`src/rtl/stopwatch_pkg.sv`:
```
// Shared types and digit limits for the stopwatch controller.
package stopwatch_pkg;

   typedef enum logic [1:0] {
      ST_RESET = 2'd0,
      ST_COUNT = 2'd1,
      ST_PAUSE = 2'd2
   } sw_state_e;

   localparam int unsigned SEC0_MAX = 9;
   localparam int unsigned SEC1_MAX = 5;
   localparam int unsigned MIN0_MAX = 9;
   localparam int unsigned MIN1_MAX = 5;

endpackage

```
`src/rtl/stopwatch_ctrl_bcd_digit_cnt.sv`:
```
// One BCD digit of the time chain: counts 0..MAX, wraps to 0 and raises
// carry in the same cycle so the next digit advances on the same edge.
module bcd_digit_cnt #(
   parameter int unsigned MAX = 9
) (
   input  logic       clk,
   input  logic       rst_n,
   input  logic       inc,
   input  logic       clr,
   output logic [3:0] value,
   output logic       carry
);

   localparam logic [3:0] MAX_V = 4'(MAX);

   logic [3:0] value_q;

   // Digit register: clear wins over increment, increment wraps at MAX.
   // NOTE: sequential state uses non-blocking assignments with the async
   // reset in the sensitivity list so every register clears without a clock.
   always_ff @(posedge clk or negedge rst_n) begin
      if (!rst_n) begin
         value_q <= '0;
      end else if (clr) begin
         value_q <= '0;
      end else if (inc) begin
         value_q <= (value_q == MAX_V) ? 4'd0 : value_q + 4'd1;
      end
   end

   assign value = value_q;
   assign carry = inc && (value_q == MAX_V);

endmodule

```
`src/rtl/stopwatch_ctrl.sv`:
```
// Stopwatch controller: button edge detection, RESET/COUNT/PAUSE FSM,
// one-second prescaler and an MM:SS BCD digit chain.
// Optional build macro STOPWATCH_SAT_EN: saturate at 59:59 and pause
// instead of wrapping to 00:00.
module stopwatch_ctrl
   import stopwatch_pkg::*;
#(
   parameter int unsigned TICK_DIV = 100_000_000
) (
   input  logic       clk,
   input  logic       rst_n,
   input  logic       pb_start,
   input  logic       pb_lap,
   output logic [3:0] sec0,
   output logic [3:0] sec1,
   output logic [3:0] min0,
   output logic [3:0] min1,
   output logic       rst_state,
   output logic       lap
);

   localparam int unsigned PRE_W = (TICK_DIV > 2) ? $clog2(TICK_DIV) : 1;
   localparam logic [PRE_W-1:0] PRE_LAST = PRE_W'(TICK_DIV - 1);

   sw_state_e        state_q;
   logic             rst_state_q;
   logic             lap_q;
   logic [PRE_W-1:0] pre_q;
   logic [PRE_W-1:0] pre_d;

   logic pb_start_q, pb_start_prev_q;
   logic pb_lap_q, pb_lap_prev_q;
   logic start_pulse, lap_pulse;

   logic tick, sat_hit, inc_sec, clr_digits;
   logic carry_sec0, carry_sec1, carry_min0, carry_min1_unused;

   // Button history: current sample and previous sample of each level.
   always_ff @(posedge clk or negedge rst_n) begin
      if (!rst_n) begin
         pb_start_q      <= 1'b0;
         pb_start_prev_q <= 1'b0;
         pb_lap_q        <= 1'b0;
         pb_lap_prev_q   <= 1'b0;
      end else begin
         pb_start_q      <= pb_start;
         pb_start_prev_q <= pb_start_q;
         pb_lap_q        <= pb_lap;
         pb_lap_prev_q   <= pb_lap_q;
      end
   end

   assign start_pulse = pb_start_q && !pb_start_prev_q;
   assign lap_pulse   = pb_lap_q && !pb_lap_prev_q;

   assign tick  = (state_q == ST_COUNT) && (pre_q == PRE_LAST);
   assign pre_d = tick ? '0 : pre_q + PRE_W'(1);

`ifdef STOPWATCH_SAT_EN
   assign sat_hit = tick
                    && (sec0 == 4'(SEC0_MAX)) && (sec1 == 4'(SEC1_MAX))
                    && (min0 == 4'(MIN0_MAX)) && (min1 == 4'(MIN1_MAX));
`else
   assign sat_hit = 1'b0;
`endif

   // A start pulse coinciding with a tick still advances time.
   assign inc_sec    = tick && !sat_hit;
   assign clr_digits = (state_q == ST_RESET)
                       || ((state_q == ST_PAUSE) && lap_pulse && !start_pulse);

   // Control FSM with registered rst_state, lap flag and prescaler.
   always_ff @(posedge clk or negedge rst_n) begin
      if (!rst_n) begin
         state_q     <= ST_RESET;
         rst_state_q <= 1'b1;
         lap_q       <= 1'b0;
         pre_q       <= '0;
      end else begin
         case (state_q)
            ST_RESET: begin
               pre_q <= '0;
               lap_q <= 1'b0;
               if (start_pulse) begin
                  state_q     <= ST_COUNT;
                  rst_state_q <= 1'b0;
               end
            end
            ST_COUNT: begin
               pre_q <= pre_d;
               if (start_pulse || sat_hit) begin
                  state_q <= ST_PAUSE;
               end else if (lap_pulse) begin
                  lap_q <= !lap_q;
               end
            end
            ST_PAUSE: begin
               if (start_pulse) begin
                  state_q <= ST_COUNT;
               end else if (lap_pulse) begin
                  state_q     <= ST_RESET;
                  rst_state_q <= 1'b1;
                  lap_q       <= 1'b0;
                  pre_q       <= '0;
               end
            end
            default: begin
               state_q     <= ST_RESET;
               rst_state_q <= 1'b1;
               lap_q       <= 1'b0;
               pre_q       <= '0;
            end
         endcase
      end
   end

   bcd_digit_cnt #(.MAX(SEC0_MAX)) u_sec0 (
      .clk(clk), .rst_n(rst_n), .inc(inc_sec), .clr(clr_digits),
      .value(sec0), .carry(carry_sec0)
   );
   bcd_digit_cnt #(.MAX(SEC1_MAX)) u_sec1 (
      .clk(clk), .rst_n(rst_n), .inc(carry_sec0), .clr(clr_digits),
      .value(sec1), .carry(carry_sec1)
   );
   bcd_digit_cnt #(.MAX(MIN0_MAX)) u_min0 (
      .clk(clk), .rst_n(rst_n), .inc(carry_sec1), .clr(clr_digits),
      .value(min0), .carry(carry_min0)
   );
   bcd_digit_cnt #(.MAX(MIN1_MAX)) u_min1 (
      .clk(clk), .rst_n(rst_n), .inc(carry_min0), .clr(clr_digits),
      .value(min1), .carry(carry_min1_unused)
   );

   assign rst_state = rst_state_q;
   assign lap       = lap_q;

endmodule

```
`config.mk`:
```
export PLATFORM = asap7
export DESIGN_NAME = stopwatch_ctrl
export DESIGN_NICKNAME = d
export VERILOG_FILES = /design/src/rtl/stopwatch_pkg.sv /design/src/rtl/stopwatch_ctrl_bcd_digit_cnt.sv /design/src/rtl/stopwatch_ctrl.sv
export SDC_FILE = /design/constraint.sdc
export NUM_CORES = 1
export LEC_CHECK = 0
export BUFFER_PORTS_ARGS = -buffer_cell BUFx2_ASAP7_75t_R
export CELL_PAD_IN_SITES_DETAIL_PLACEMENT = 1
export CELL_PAD_IN_SITES_GLOBAL_PLACEMENT = 1
export CORE_MARGIN = 2.5
export CORE_UTILIZATION = 40
export CORNER = BC
export CTS_CLUSTER_DIAMETER = 50
export DETAILED_ROUTE_END_ITERATION = 8
export PLACE_DENSITY_LB_ADDON = 0.1
export SKIP_CTS_REPAIR_TIMING = 1
export SYNTH_ARGS = -nofsm -noshare
export SYNTH_HDL_FRONTEND = slang
export SYNTH_SLANG_ARGS = --single-unit
```
`constraint.sdc`:
```
# times in ps, capacitances in fF
create_clock -name clk -period 290 [get_ports clk]
set_input_delay 43.5 -clock clk [delete_from_list [all_inputs] [get_ports clk]]
set_output_delay 43.5 -clock clk [all_outputs]
set_load 0.5 [all_outputs]
```
`asap7_excerpts/config.mk`:
```
# Excerpt of asap7/config.mk
# The design's config.mk overrides what is set with ?=.
export DONT_USE_CELLS          = *x1p*_ASAP7* *xp*_ASAP7*
export DONT_USE_CELLS          += SDF* ICG*
export PLACE_DENSITY ?= 0.60
export MIN_ROUTING_LAYER       ?= M2
export MIN_CLK_ROUTING_LAYER   ?= M4
export MAX_ROUTING_LAYER       ?= M7
```
`asap7_excerpts/tech.lef`:
```
# Excerpt of asap7/lef/asap7_tech_1x_201209.lef
LAYER M2
  TYPE ROUTING ;
  DIRECTION HORIZONTAL ;
  WIDTH 0.018 ;
  PITCH 0.045 0.036 ;
END M2
LAYER M3
  TYPE ROUTING ;
  DIRECTION VERTICAL ;
  PITCH 0.036 ;
  WIDTH 0.018 ;
END M3
LAYER M4
  TYPE ROUTING ;
  DIRECTION HORIZONTAL ;
  PITCH 0.048 ;
  WIDTH 0.024 ;
END M4
LAYER M5
  TYPE ROUTING ;
  DIRECTION VERTICAL ;
  PITCH 0.048 ;
  WIDTH 0.024 ;
END M5
LAYER M6
  TYPE ROUTING ;
  DIRECTION HORIZONTAL ;
  PITCH 0.064 ;
  WIDTH 0.032 ;
END M6
LAYER M7
  TYPE ROUTING ;
  DIRECTION VERTICAL ;
  PITCH 0.064 ;
  WIDTH 0.032 ;
  TYPE ROUTING ;
  DIRECTION VERTICAL ;
END M7
# Excerpt of asap7/lef/asap7sc7p5t_28_R_1x_220121a.lef
SITE asap7sc7p5t
  CLASS CORE ;
  SIZE 0.054 BY 0.270 ;
END asap7sc7p5t
```
`asap7_excerpts/setRC.tcl`:
```
# Excerpt of asap7/setRC.tcl
# kohm/um and fF/um, for estimates until the routed wires are extracted.
set_layer_rc -layer M2 -resistance 4.62311E-02 -capacitance 1.84542E-01
set_layer_rc -layer M3 -resistance 3.63251E-02 -capacitance 1.53955E-01
set_layer_rc -layer M4 -resistance 2.03083E-02 -capacitance 1.89434E-01
set_layer_rc -layer M5 -resistance 1.93005E-02 -capacitance 1.71593E-01
set_layer_rc -layer M6 -resistance 1.18619E-02 -capacitance 1.76146E-01
set_layer_rc -layer M7 -resistance 1.25311E-02 -capacitance 1.47030E-01
set_wire_rc -signal -resistance 3.23151E-02 -capacitance 1.73323E-01
set_wire_rc -clock -resistance 5.13971E-02 -capacitance 1.44549E-01
```
`asap7_excerpts/cells.lib`:
```
/* Excerpt of the cell library that the flow read, with its values unchanged. It holds, for a
   selection of cell families, the type with the most instances after synthesis of the first run.
   Some cells of the worst setup path after synthesis of the first run are included. Some of that
   path's arcs have their delay table, with only the index points near the path's slews and loads.
   Of an arc's conditions, only those that set its delay on the path are kept. Further tables are
   examples, with their first few index points only. Units and nominal conditions, the same in each
   file, are given once. Everything else is left out. */
/* asap7/lib/NLDM/asap7sc7p5t_AO_RVT_FF_nldm_211120.lib.gz */
library (asap7sc7p5t_AO_RVT_FF_nldm_211120) {
  delay_model : table_lookup;
  capacitive_load_unit (1,ff);
  leakage_power_unit : "1pW";
  time_unit : "1ps";
  voltage_unit : "1V";
  nom_temperature : 0;
  nom_voltage : 0.77;
  operating_conditions (PVT_0P77V_0C) {
    process : 1;
    temperature : 0;
    voltage : 0.77;
  }
  lu_table_template (delay_template_7x7_x1) {
    variable_1 : input_net_transition;
    variable_2 : total_output_net_capacitance;
  }
  power_lut_template (power_template_7x7_x1) {
    variable_1 : input_transition_time;
    variable_2 : total_output_net_capacitance;
  }
  cell (AO21x1_ASAP7_75t_R) {
    area : 0.08748;
    leakage_power () {
      value : 82.0151;
    }
    pin (Y) {
      direction : output;
      function : "(A1 * A2) + (B)";
      max_capacitance : 46.08;
      internal_power () {
        related_pin : "B";
        when : "(!A1 * !A2)";
        rise_power (power_template_7x7_x1) {
          index_1 ("5, 10");
          index_2 ("0.72, 1.44, 2.88");
          values ( \
            "0.124563, 0.130423, 0.135505", \
            "0.118582, 0.123404, 0.128664" \
          );
        }
      }
    }
    pin (A1) {
      direction : input;
      capacitance : 0.620008;
    }
    pin (A2) {
      direction : input;
      capacitance : 0.634173;
    }
    pin (B) {
      direction : input;
      capacitance : 0.634463;
    }
  }
  cell (AO21x2_ASAP7_75t_R) {
    area : 0.10206;
    pin (Y) {
      direction : output;
      function : "(A1 * A2) + (B)";
      max_capacitance : 92.16;
      timing () {
        related_pin : "B";
        timing_sense : positive_unate;
        timing_type : combinational;
        when : "(!A1 * A2)";
        cell_rise (delay_template_7x7_x1) {
          index_1 ("10, 20, 40");
          index_2 ("1.44, 2.88, 5.76");
          values ( \
            "13.3961, 15.6574, 19.7166", \
            "15.9764, 18.2653, 22.3374", \
            "19.4953, 21.8314, 25.9568" \
          );
        }
      }
    }
    pin (A1) {
      direction : input;
      capacitance : 0.619635;
    }
    pin (A2) {
      direction : input;
      capacitance : 0.635558;
    }
    pin (B) {
      direction : input;
      capacitance : 0.635811;
    }
  }
}
/* asap7/lib/NLDM/asap7sc7p5t_INVBUF_RVT_FF_nldm_220122.lib.gz */
library (asap7sc7p5t_INVBUF_RVT_FF_nldm_211120) {
  lu_table_template (delay_template_7x7_x1) {
    variable_1 : input_net_transition;
    variable_2 : total_output_net_capacitance;
  }
  cell (BUFx6f_ASAP7_75t_R) {
    area : 0.1458;
    pin (Y) {
      direction : output;
      function : "A";
      max_capacitance : 184.32;
      timing () {
        related_pin : "A";
        timing_sense : positive_unate;
        timing_type : combinational;
        cell_fall (delay_template_7x7_x1) {
          index_1 ("5, 10, 20");
          index_2 ("2.88, 5.76, 11.52");
          values ( \
            "11.6621, 13.293, 16.0337", \
            "13.3651, 14.9841, 17.745", \
            "16.4406, 18.0847, 20.795" \
          );
        }
      }
    }
    pin (A) {
      direction : input;
      capacitance : 1.33316;
    }
  }
  cell (INVx1_ASAP7_75t_R) {
    area : 0.04374;
    leakage_power () {
      value : 32.6162;
    }
    pin (Y) {
      direction : output;
      function : "!A";
      max_capacitance : 46.08;
    }
    pin (A) {
      direction : input;
      capacitance : 0.683716;
    }
  }
}
/* asap7/lib/NLDM/asap7sc7p5t_SIMPLE_RVT_FF_nldm_211120.lib.gz */
library (asap7sc7p5t_SIMPLE_RVT_FF_nldm_250407) {
  lu_table_template (delay_template_7x7) {
    variable_1 : input_net_transition;
    variable_2 : total_output_net_capacitance;
  }
  cell (AND4x1_ASAP7_75t_R) {
    area : 0.10206;
    pin (Y) {
      direction : output;
      function : "(A * B * C * D)";
      max_capacitance : 46.08;
      timing () {
        related_pin : "D";
        timing_sense : positive_unate;
        timing_type : combinational;
        cell_rise (delay_template_7x7) {
          index_1 ("20, 40, 80");
          index_2 ("0.72, 1.44");
          values ( \
            "23.1777, 26.0617", \
            "24.6138, 27.5692", \
            "26.7493, 29.7651" \
          );
        }
      }
    }
    pin (A) {
      direction : input;
      capacitance : 0.65759;
    }
    pin (B) {
      direction : input;
      capacitance : 0.613859;
    }
    pin (C) {
      direction : input;
      capacitance : 0.612111;
    }
    pin (D) {
      direction : input;
      capacitance : 0.630056;
    }
  }
  cell (OR3x1_ASAP7_75t_R) {
    area : 0.08748;
    cell_leakage_power : 72.8067;
    leakage_power () {
      value : 72.8067;
    }
    pin (Y) {
      direction : output;
      function : "(A) + (B) + (C)";
      max_capacitance : 46.08;
      timing () {
        related_pin : "A";
        timing_sense : positive_unate;
        timing_type : combinational;
        cell_fall (delay_template_7x7) {
          index_1 ("20, 40, 80");
          index_2 ("0.72, 1.44");
          values ( \
            "22.079, 24.6317", \
            "26.5332, 29.1725", \
            "33.1559, 35.8486" \
          );
        }
      }
    }
    pin (A) {
      direction : input;
      capacitance : 0.653695;
    }
    pin (B) {
      direction : input;
      capacitance : 0.613187;
    }
    pin (C) {
      direction : input;
      capacitance : 0.646268;
    }
  }
}
/* asap7/lib/NLDM/asap7sc7p5t_SEQ_RVT_FF_nldm_220123.lib */
library (asap7sc7p5t_SEQ_RVT_FF_nldm_220123) {
  lu_table_template (delay_template_7x7) {
    variable_1 : input_net_transition;
    variable_2 : total_output_net_capacitance;
  }
  power_lut_template (passive_power_template_7x1) {
    variable_1 : input_transition_time;
  }
  cell (DFFASRHQNx1_ASAP7_75t_R) {
    area : 0.37908;
    leakage_power () {
      value : 190.671;
    }
    pin (QN) {
      direction : output;
      function : "IQN";
      max_capacitance : 46.08;
      timing () {
        related_pin : "CLK";
        timing_sense : non_unate;
        timing_type : rising_edge;
        cell_fall (delay_template_7x7) {
          index_1 ("5, 10");
          index_2 ("0.72, 1.44, 2.88");
          values ( \
            "36.5224, 40.4407, 46.7566", \
            "38.0546, 41.9779, 48.2945" \
          );
        }
      }
    }
    pin (CLK) {
      direction : input;
      capacitance : 0.503152;
      internal_power () {
        when : "(!D * !RESETN * !SETN * !QN)";
        rise_power (passive_power_template_7x1) {
          index_1 ("5, 10, 20");
          values ( \
            "0.3345, 0.32966, 0.324972" \
          );
        }
      }
    }
    pin (D) {
      direction : input;
      capacitance : 0.623429;
    }
    pin (RESETN) {
      direction : input;
      capacitance : 0.802909;
    }
    pin (SETN) {
      direction : input;
      capacitance : 1.16446;
    }
    ff (IQN,IQNN) {
      clear : "!SETN";
      clocked_on : "CLK";
      next_state : "!D";
      preset : "!RESETN";
    }
  }
}
```
# == Yosys cells after proc, flatten, opt, wreduce, memory -nomap -nowiden ==
# Cells that the tools add are included.
# totals
out_inout_bits,18
in_bits,4
reg_bits,51
# op_classes
n_reduce_logical,22
bitwise,1
n_mux,30
addsub,5
n_eq_ne,14
# op_table
cell,n
$mux W27,3
$pmux W27 S2,1
$mux W4,12
$add A27 B1 Y27 const B,1
$eq A27 B27 Y1 const B,1
$add A4 B1 Y4 const B,4
$ne A2 B2 Y1 const B,6
$eq A4 B3 Y1 const B,2
$eq A4 B4 Y1 const B,2
$logic_and A1 B1 Y1,8
$mux W2,4
$reduce_and A4 Y1,2
$reduce_bool A2 Y1,4
$mux W1,7
$pmux W2 S3,1
$logic_not A1 Y1,4
$ne A3 B3 Y1 const B,1
$pmux W1 S3,1
$reduce_and A3 Y1,1
$eq A2 B1 Y1 const B,1
$eq A2 B2 Y1 const B,1
$logic_not A2 Y1,1
$pmux W1 S2,1
$reduce_and A2 Y1,1
other kinds (2),2

# == Depth between registers and ports, before layout ==
# Gate-level depths: netlist of the first run.
# logic_depth
ltp_word,7
mapped_depth,9
ltp_nobuf,6

# == Modules after synthesis ==
# A second synthesis of the first run with hierarchy kept.
# unflattened
hier_cells,275
hier_area_um2,40.722
# modules_own_cells
mod,area_each_um2,cells_each,seq_area_each_um2,n_inst
stopwatch_ctrl,26.200,167,13.268,1
bcd_digit_cnt (u_min0 ...),3.703,28,1.516,2
bcd_digit_cnt (u_min1 ...),3.558,26,1.516,2

# == Worst setup path after synthesis of the first run ==
# Ideal clock, no wire load.
# synth_path
kind,flip-flop to flip-flop
start,register pre_q[0]
end,register pre_q[21]
synth_period_minus_slack_ps,232.5
setup_ps,14.6
stages_incl_launch_ff,10
t_required_ps,275.4
setup_slack_ps,57.5
t_arrival_ps,217.9
cell_sequence,DFFASRHQNx1 -> BUFx6f -> OR4x2 -> OR3x1 -> BUFx6f -> OR3x1 -> BUFx6f -> NOR2x1 -> AND4x1 -> AO21x2
# synth_via
elab_chain_cells,4
word_cells_on_any_way,5
# synth_rtl
element,line_no,source
start: declaration,stopwatch_ctrl.sv:28,logic [PRE_W-1:0] pre_q;
start signal: assignment,stopwatch_ctrl.sv:90,pre_q <= pre_d;
"parallel branches: the longest is 2 deep, another holds $add A27 B1 Y27",-,
$mux W27 *,stopwatch_ctrl.sv:57,assign pre_d = tick ? '0 : pre_q + PRE_W'(1);
$pmux W27 S2 *,stopwatch_ctrl.sv:80,case (state_q)
# Every way passes the cells marked *.
# A chain may end at the register's enable or synchronous reset.

# == Final worst setup path of the first run ==
# layout_path
start,register pre_q[1]
end,register pre_q[21]
# Same word-level chain as after synthesis.

# == Use of the excerpt's cells after synthesis of the first run ==
# synth_cells_by_type
cell,n,total_area_um2
DFFASRHQNx1,51,19.333
INVx1,39,1.706
AO21x1,35,3.062
OR3x1,23,2.012
AND4x1,11,1.123
BUFx6f,3,0.437
AO21x2,1,0.102
other types (24),155,15.834
total,318,43.609

# == Worst setup path after synthesis of the first run, arc by arc ==
# Ideal clock, no wire load.
# synth_path_start
kind,flip-flop to flip-flop
launch_clk_at_ps,0.0
# synth_arcs
cell,arc,edges,in_slew_ps,output_load_fF,cell_delay_ps
DFFASRHQNx1,CLK to QN,rise to fall,0.0,1.33,38.3
BUFx6f,A to Y,fall to fall,18.3,5.50,17.4
OR4x2,A to Y,fall to fall,8.4,4.59,35.0
OR3x1,A to Y,fall to fall,20.5,1.33,24.3
BUFx6f,A to Y,fall to fall,11.7,6.73,16.0
OR3x1,C to Y,fall to fall,9.2,1.33,22.7
BUFx6f,A to Y,fall to fall,11.9,5.75,15.6
NOR2x1,A to Y,fall to rise,8.4,2.93,13.5
AND4x1,D to Y,rise to rise,21.4,0.63,22.9
AO21x2,B to Y,rise to rise,10.1,0.62,12.1
# synth_path_end
t_arrival_ps,217.9
t_required_ps,275.4
setup_slack_ps,57.5

==> impl_metrics.csv, run 1 <==
group,metric,value,unit
detailed_routing,vias,3180,
critical_path,startpoint,"pre_q[1]",
timing,fmax,3920,MHz
layout,area_growth,13.1,%
floorplanning,die_area,238,um2
global_routing,grt_overflow_total,0,
cts,cts_buffer_depth,2,
power_and_ir_drop,p_switching,219,uW
floorplanning,die_w,15.4,um
power_and_ir_drop,pwr-share-clk,0.242,
place,port-buffer-count,21,
detailed_routing,ant_nets,0,
timing,fin_crit,255,ps
critical_path,path_depth,6,
critical_path,crit_path_max_fanout,10,
global_routing,grt_start_max_net_pins,35,
floorplanning,start_util,0.421,
layout,nNetsFinal,392,
hold_path,whs_path_depth,2,
detailed_routing,first_iter_violations,64,
floorplanning,die_h,15.4,um
synth,ys_ff_latch,51,
critical_path,path_buf_inv,0,
timing,fin_skew,5.67,ps
synth,netlist_area,43.6,um2
critical_path,crit_end,"pre_q[21]",
timing,setup_viol,0,
layout,design_area,49.3,um2
place,placed_area,48.6,um2
cts,clkLatencyLatePin,44,ps
global_routing,grt_pass1_wl,1500,um
detailed_routing,drt_pass1_iterations,3,
detailed_routing,highest_layer,"M5",
floorplanning,floorplan.rows,37,
place,dp_hpwl,685,um
cts,clkSinkCount,51,
cts,cts_tree,"done",
place,gp_congestion,0.534,
critical_path,startpoint_type,"flop",
detailed_routing,wirelength,913,um
floorplanning,io-pin-count,22,
layout,final_cell_mix,"51 x DFFASRHQNx1, 51 x TIEHIx1, 39 x INVx1",
run,cap_violations,0,
timing,fin_tns_setup,0,ps
critical_path,cp_top_family,"simple AND/OR/NAND/NOR gates",
critical_path,cp.required,322,ps
layout,drive_gt1_frac,0.216,
detailed_routing,wl_m4,51,um
synth,synth.distinct_cells,31,
timing,tightest_slew,118,ps
detailed_routing,drc,0,
layout,antenna_cells,0,
timing,post-route-period-util,0.881,
cts,clockRootBuffer,"BUFx2",
synth,synth_compound_area_frac,0.235,
floorplanning,core,104,um2
power_and_ir_drop,pwr-share-seq,0.373,
timing,whs,7.52,ps
synth,synthCells,318,
critical_path,worst_path_most_repeated_cell,"OR3x1",
critical_path,r2r_slack,35,ps
timing,slew_viol_final,0,
critical_path,crit_slowest_cell,"DFFASRHQNx1",
synth,seq_area_frac_synth,0.443,
critical_path,max_stage_delay,59,ps
synth,synth_ff_type,"DFFASRHQNx1",
layout,fill_cells,713,
hold_path,hold_class,"in2reg",
critical_path,cp-end-kind,"flop",
detailed_routing,wl_m3,469,um
detailed_routing,m2Wirelength,379,um
timing,rsz0062_at_grt,"false",
power_and_ir_drop,switching_share,0.447,
timing,hold_viol_final,0,
timing,maxSlewHeadroom,0.632,
critical_path,cp.arrival,287,ps
power_and_ir_drop,totalPowerFinal,490,uW
power_and_ir_drop,powerDensity,9940,nW/um2
cts,cts_max_level,2,
power_and_ir_drop,peakVddDrop,2670,uV
power_and_ir_drop,leakage,0.0227,uW
synth,yosys.area_share.simple,0.245,
synth,synth.avg_cell_area,0.137,um2
critical_path,path_class,"reg2reg",
critical_path,cp_cell_sequence,"OR4x2, OR3x1, OR3x1, NOR2x1, AND4x1, AO21x2",
synth,async_flop_share,1.00,
synth,synth-xor-area-share,0.00736,
synth,yosysWarnings,1,
global_routing,grt_pass1_vias,2952,
detailed_routing,post_drt_wl_per_cell,1.97,um
outcome,status,"finished clean",
power_and_ir_drop,combPwrFrac,0.385,
synth,synthAdderAreaFrac,0,
global_routing,gr-usage-all-layers,0.0469,
critical_path,reg2reg_to,"pre_q[21]",
synth,synth_comb_area_leader,"simple AND/OR/NAND/NOR gates",
critical_path,reg2reg_depth,6,
cts,clkTransAtPathRegs,34,ps
detailed_routing,via_per_inst,6.87,
cts,cts_buffers,5,
critical_path,r2r_start,"pre_q[1]",
power_and_ir_drop,internal_power,271,uW
-- Yosys cell counts, types with 2 or more instances --
cell	instances	share of area
XNOR2x2	2	0.0074
OA21x2	19	0.044
OAI21x1	17	0.045
OR5x1	2	0.0053
OR2x2	10	0.020
AND5x1	3	0.0080
AND3x1	17	0.034
OR4x1	8	0.019
AO21x1	35	0.070
AOI21x1	9	0.024
OR3x2	2	0.0047
AO22x1	3	0.0090
BUFx2	10	0.017
DFFASRHQNx1	51	0.44
AND2x2	9	0.018
AO32x1	3	0.0080
BUFx6f	3	0.010
OA211x2	5	0.013
INVx1	39	0.039
NOR3x1	2	0.0074
AOI22x1	3	0.010
AOI211x1	2	0.0080
OR3x1	23	0.046
NOR2x1	16	0.032
AND4x1	11	0.026
NAND2x1	9	0.018
-- sequential cells by signal (all words and copies together), names as in the netlist --
name,cells
pb_lap_prev_q,1
pb_start_q,1
state_q,2
u_min1.value,4
u_min0.value,4
pb_lap_q,1
u_sec0.value,4
u_sec1.value,4
rst_state,1
lap,1
pre_q,27
pb_start_prev_q,1
-- final cells by class --
type / count / area, um2 / area share
Clock inverter: 2 / 0.146 / 0.00296
Multi-Input combinational cell: 213 / 21.2 / 0.431
Clock buffer: 6 / 0.437 / 0.00887
Sequential cell: 51 / 19.3 / 0.392
Timing Repair Buffer: 27 / 2.08 / 0.0423
Tap cell: 74 / 2.16 / 0.0437
Tie cell: 51 / 2.23 / 0.0452
Inverter: 39 / 1.71 / 0.0346
-- power by group through the flow --
stage | registers (uW) | clock network, uW | logic, uW
finish | 183 | 119 | 189
global placement | 187 | 0 | 187
CTS | 183 | 123 | 190
floorplan | 184 | 0 | 175
global route | 184 | 130 | 200
detailed placement | 188 | 0 | 189
-- kinds of logic (layout without fill, tap and decap cells) --
family | after synthesis | count (layout)
AO/OA/AOI/OAI | 97 | 97
XOR/XNOR | 2 | 2
buffers and inverters | 53 | 74
flip-flops | 51 | 51
other | 1 | 51
AND/OR/NAND/NOR | 114 | 114
-- metrics by stage --
step | instances | setup WS, ps | utilization
floorplan | 368 | 57.5 | -
global placement | 453 | 43.4 | 0.469
detailed placement | 453 | 40.3 | 0.469
CTS | 461 | 35.5 | 0.475
global route | 463 | 27.0 | 0.476
finish | 463 | 34.6 | 0.476
-- metal layers --
metal | GRT usage | vias to the layer above
M3 | 0.0980 | 128
M4 | 0.0120 | 16
M2 | 0.107 | 1832
M5 | 0.00839 | 0
M6 | 0 | 0
M1 | - | 1204
M7 | 0 | -
-- worst min-delay path by stage --
stage / end / from / slack, ps
after floorplan: rst_state / rst_n / 18
after global placement: pre_q[23] / pre_q[23] / 40
after detailed placement: pre_q[23] / pre_q[23] / 41
after CTS: pb_lap_q / pb_lap / -6
after global routing: pb_lap_q / pb_lap / 4
final: pb_start_q / pb_start / 8
-- worst reg2reg max path, stage delays in order (launching register included) --
cell	delay [ps]
DFFASRHQNx1	59
OR4x2	44
OR3x1	42
OR3x1	43
NOR2x1	21
AND4x1	23
AO21x2	12
No activity file was read; power rests on OpenSTA's default activity.
==> inputs of run 2 (changes only) <==
CORE_UTILIZATION = 44   (was 40)
clock period = 210 ps   (was 290 ps; I/O delays follow)
==> run 2 against run 1 <==
Against the previous run:
- worst hold slack lost 2.0 ps
- register-to-register slack got worse by 32 ps
- final area increased by 15%
- largest cell class unchanged
==> impl_metrics.csv, run 2 (synthesized netlist as in run 1, its figures left out) <==
group,metric,value,unit
timing,fin_crit,207,ps
critical_path,reg2reg_depth,6,
critical_path,r2r_slack,3,ps
timing,whs,5.52,ps
timing,fin_skew,4.37,ps
timing,timing.final.ws_setup,2.61,ps
critical_path,cp-end-kind,"flop",
critical_path,cp_top_family,"simple AND/OR/NAND/NOR gates",
floorplanning,core,96.1,um2
power_and_ir_drop,combPwrFrac,0.437,
critical_path,path_depth,6,
timing,rsz0062_at_grt,"true",
critical_path,r2r_start,"pre_q[2]",
detailed_routing,via_per_inst,6.49,
power_and_ir_drop,pwr-share-clk,0.247,
critical_path,cp.arrival,237,ps
cts,clkSinkCount,51,
detailed_routing,drc,0,
critical_path,cp_cell_sequence,"OR4x2, OR3x2, NOR2x2, AND4x2, AND3x1, AO21x1",
cts,cts_max_level,2,
critical_path,cp.required,239,ps
layout,drive_gt1_frac,0.369,
power_and_ir_drop,switching_share,0.405,
cts,cts_buffers,5,
layout,largest_reg_flops,27,
global_routing,gr-usage-all-layers,0.0526,
floorplanning,die_h,15.0,um
global_routing,grt_overflow_total,0,
cts,cts_tree,"done",
floorplanning,io-pin-count,22,
detailed_routing,first_iter_violations,66,
place,dp.cells,506,
layout,largest_register,"pre_q",
floorplanning,floorplan.rows,36,
layout,final_cell_mix,"66 x BUFx3, 51 x DFFASRHQNx1, 51 x TIEHIx1",
critical_path,reg2reg_to,"u_sec1.value[2]",
run,cap_violations,0,
floorplanning,die_w,15.0,um
critical_path,startpoint_type,"flop",
place,pre_cts_slack,-4.36,ps
critical_path,path_class,"reg2reg",
floorplanning,die_area,224,um2
timing,post-route-period-util,0.988,
place,port-buffer-count,21,
detailed_routing,drt_pass1_iterations,3,
cts,clkTransAtPathRegs,33,ps
power_and_ir_drop,leakage,0.0327,uW
critical_path,max_stage_delay,47,ps
hold_path,hold_class,"in2async",
detailed_routing,ant_nets,0,
detailed_routing,post_drt_wl_per_cell,1.86,um
critical_path,crit_slowest_cell,"DFFASRHQNx1",
power_and_ir_drop,internal_power,460,uW
global_routing,grt_start_max_net_pins,25,
detailed_routing,vias,3442,
cts,clockRootBuffer,"BUFx2",
floorplanning,start_util,0.454,
power_and_ir_drop,p_switching,313,uW
timing,tightest_slew,93.7,ps
critical_path,crit_path_max_fanout,4,
global_routing,grt_pass1_vias,3214,
place,dp_hpwl,762,um
power_and_ir_drop,peakVddDrop,4690,uV
power_and_ir_drop,pwr-share-seq,0.315,
cts,clkLatencyLatePin,43,ps
layout,antenna_cells,0,
layout,area_growth,29.7,%
timing,hold_viol_final,0,
layout,layout_commonest_cell,"BUFx3",
power_and_ir_drop,powerDensity,13700,nW/um2
critical_path,path_buf_inv,0,
global_routing,grt_pass1_wl,1570,um
timing,fmax,4820,MHz
place,gp_congestion,0.544,
detailed_routing,wirelength,985,um
cts,cts_buffer_depth,2,
timing,slew_viol_final,0,
timing,maxSlewHeadroom,0.707,
layout,stdcell_count,530,
timing,setup_viol,0,
outcome,status,"finished clean",
layout,nNetsFinal,461,
==> run 2: through the flow <==
stage                      util  total power [uW]  setup TNS [ps]  instance area [um2]
after global placement    0.561               578           -1.91                 53.9
after floorplan               -               510            -112                 46.4
after global routing      0.589               803           -10.8                 56.6
final                     0.589               773               0                 56.6
after detailed placement  0.561               581           -7.37                 53.9
after CTS                 0.569               769           -48.0                 54.6
==> run 2: metal layers <==
metal  up-vias  GRT usage  routed length (um)
M3         130      0.111                 508
M5           0     0.0106                  16
M7           -          0                   0
M6           0          0                   0
M1        1342          -                   -
M2        1950      0.118                 393
M4          20     0.0139                  66
==> run 2: worst max-delay path by stage <==
stage	from	to
floorplan	pre_q[0]	pre_q[21]
global placement	pre_q[3]	pre_q[21]
detailed placement	pre_q[3]	pre_q[21]
CTS	pre_q[3]	pre_q[21]
global route	pre_q[0]	pre_q[21]
finish	pre_q[2]	u_sec1.value[2]
==> run 2: area by class of cell <==
cell class,instances,area [um2]
Multi-Input combinational cell,213,22.2
Clock buffer,8,0.744
Fill cell,735,39.5
Timing Repair Buffer,96,8.25
Inverter,39,1.72
Tie cell,51,2.23
Tap cell,72,2.10
Sequential cell,51,19.3
==> run 2: power by group through the flow <==
stage / sequential [uW] / clock, uW / combinational [uW]
6_report: 244 / 191 / 338
5_1_grt: 245 / 204 / 354
4_1_cts: 244 / 194 / 331
3_5_place_dp: 251 / 0 / 330
3_3_place_gp: 250 / 0 / 327
2_1_floorplan: 255 / 0 / 255
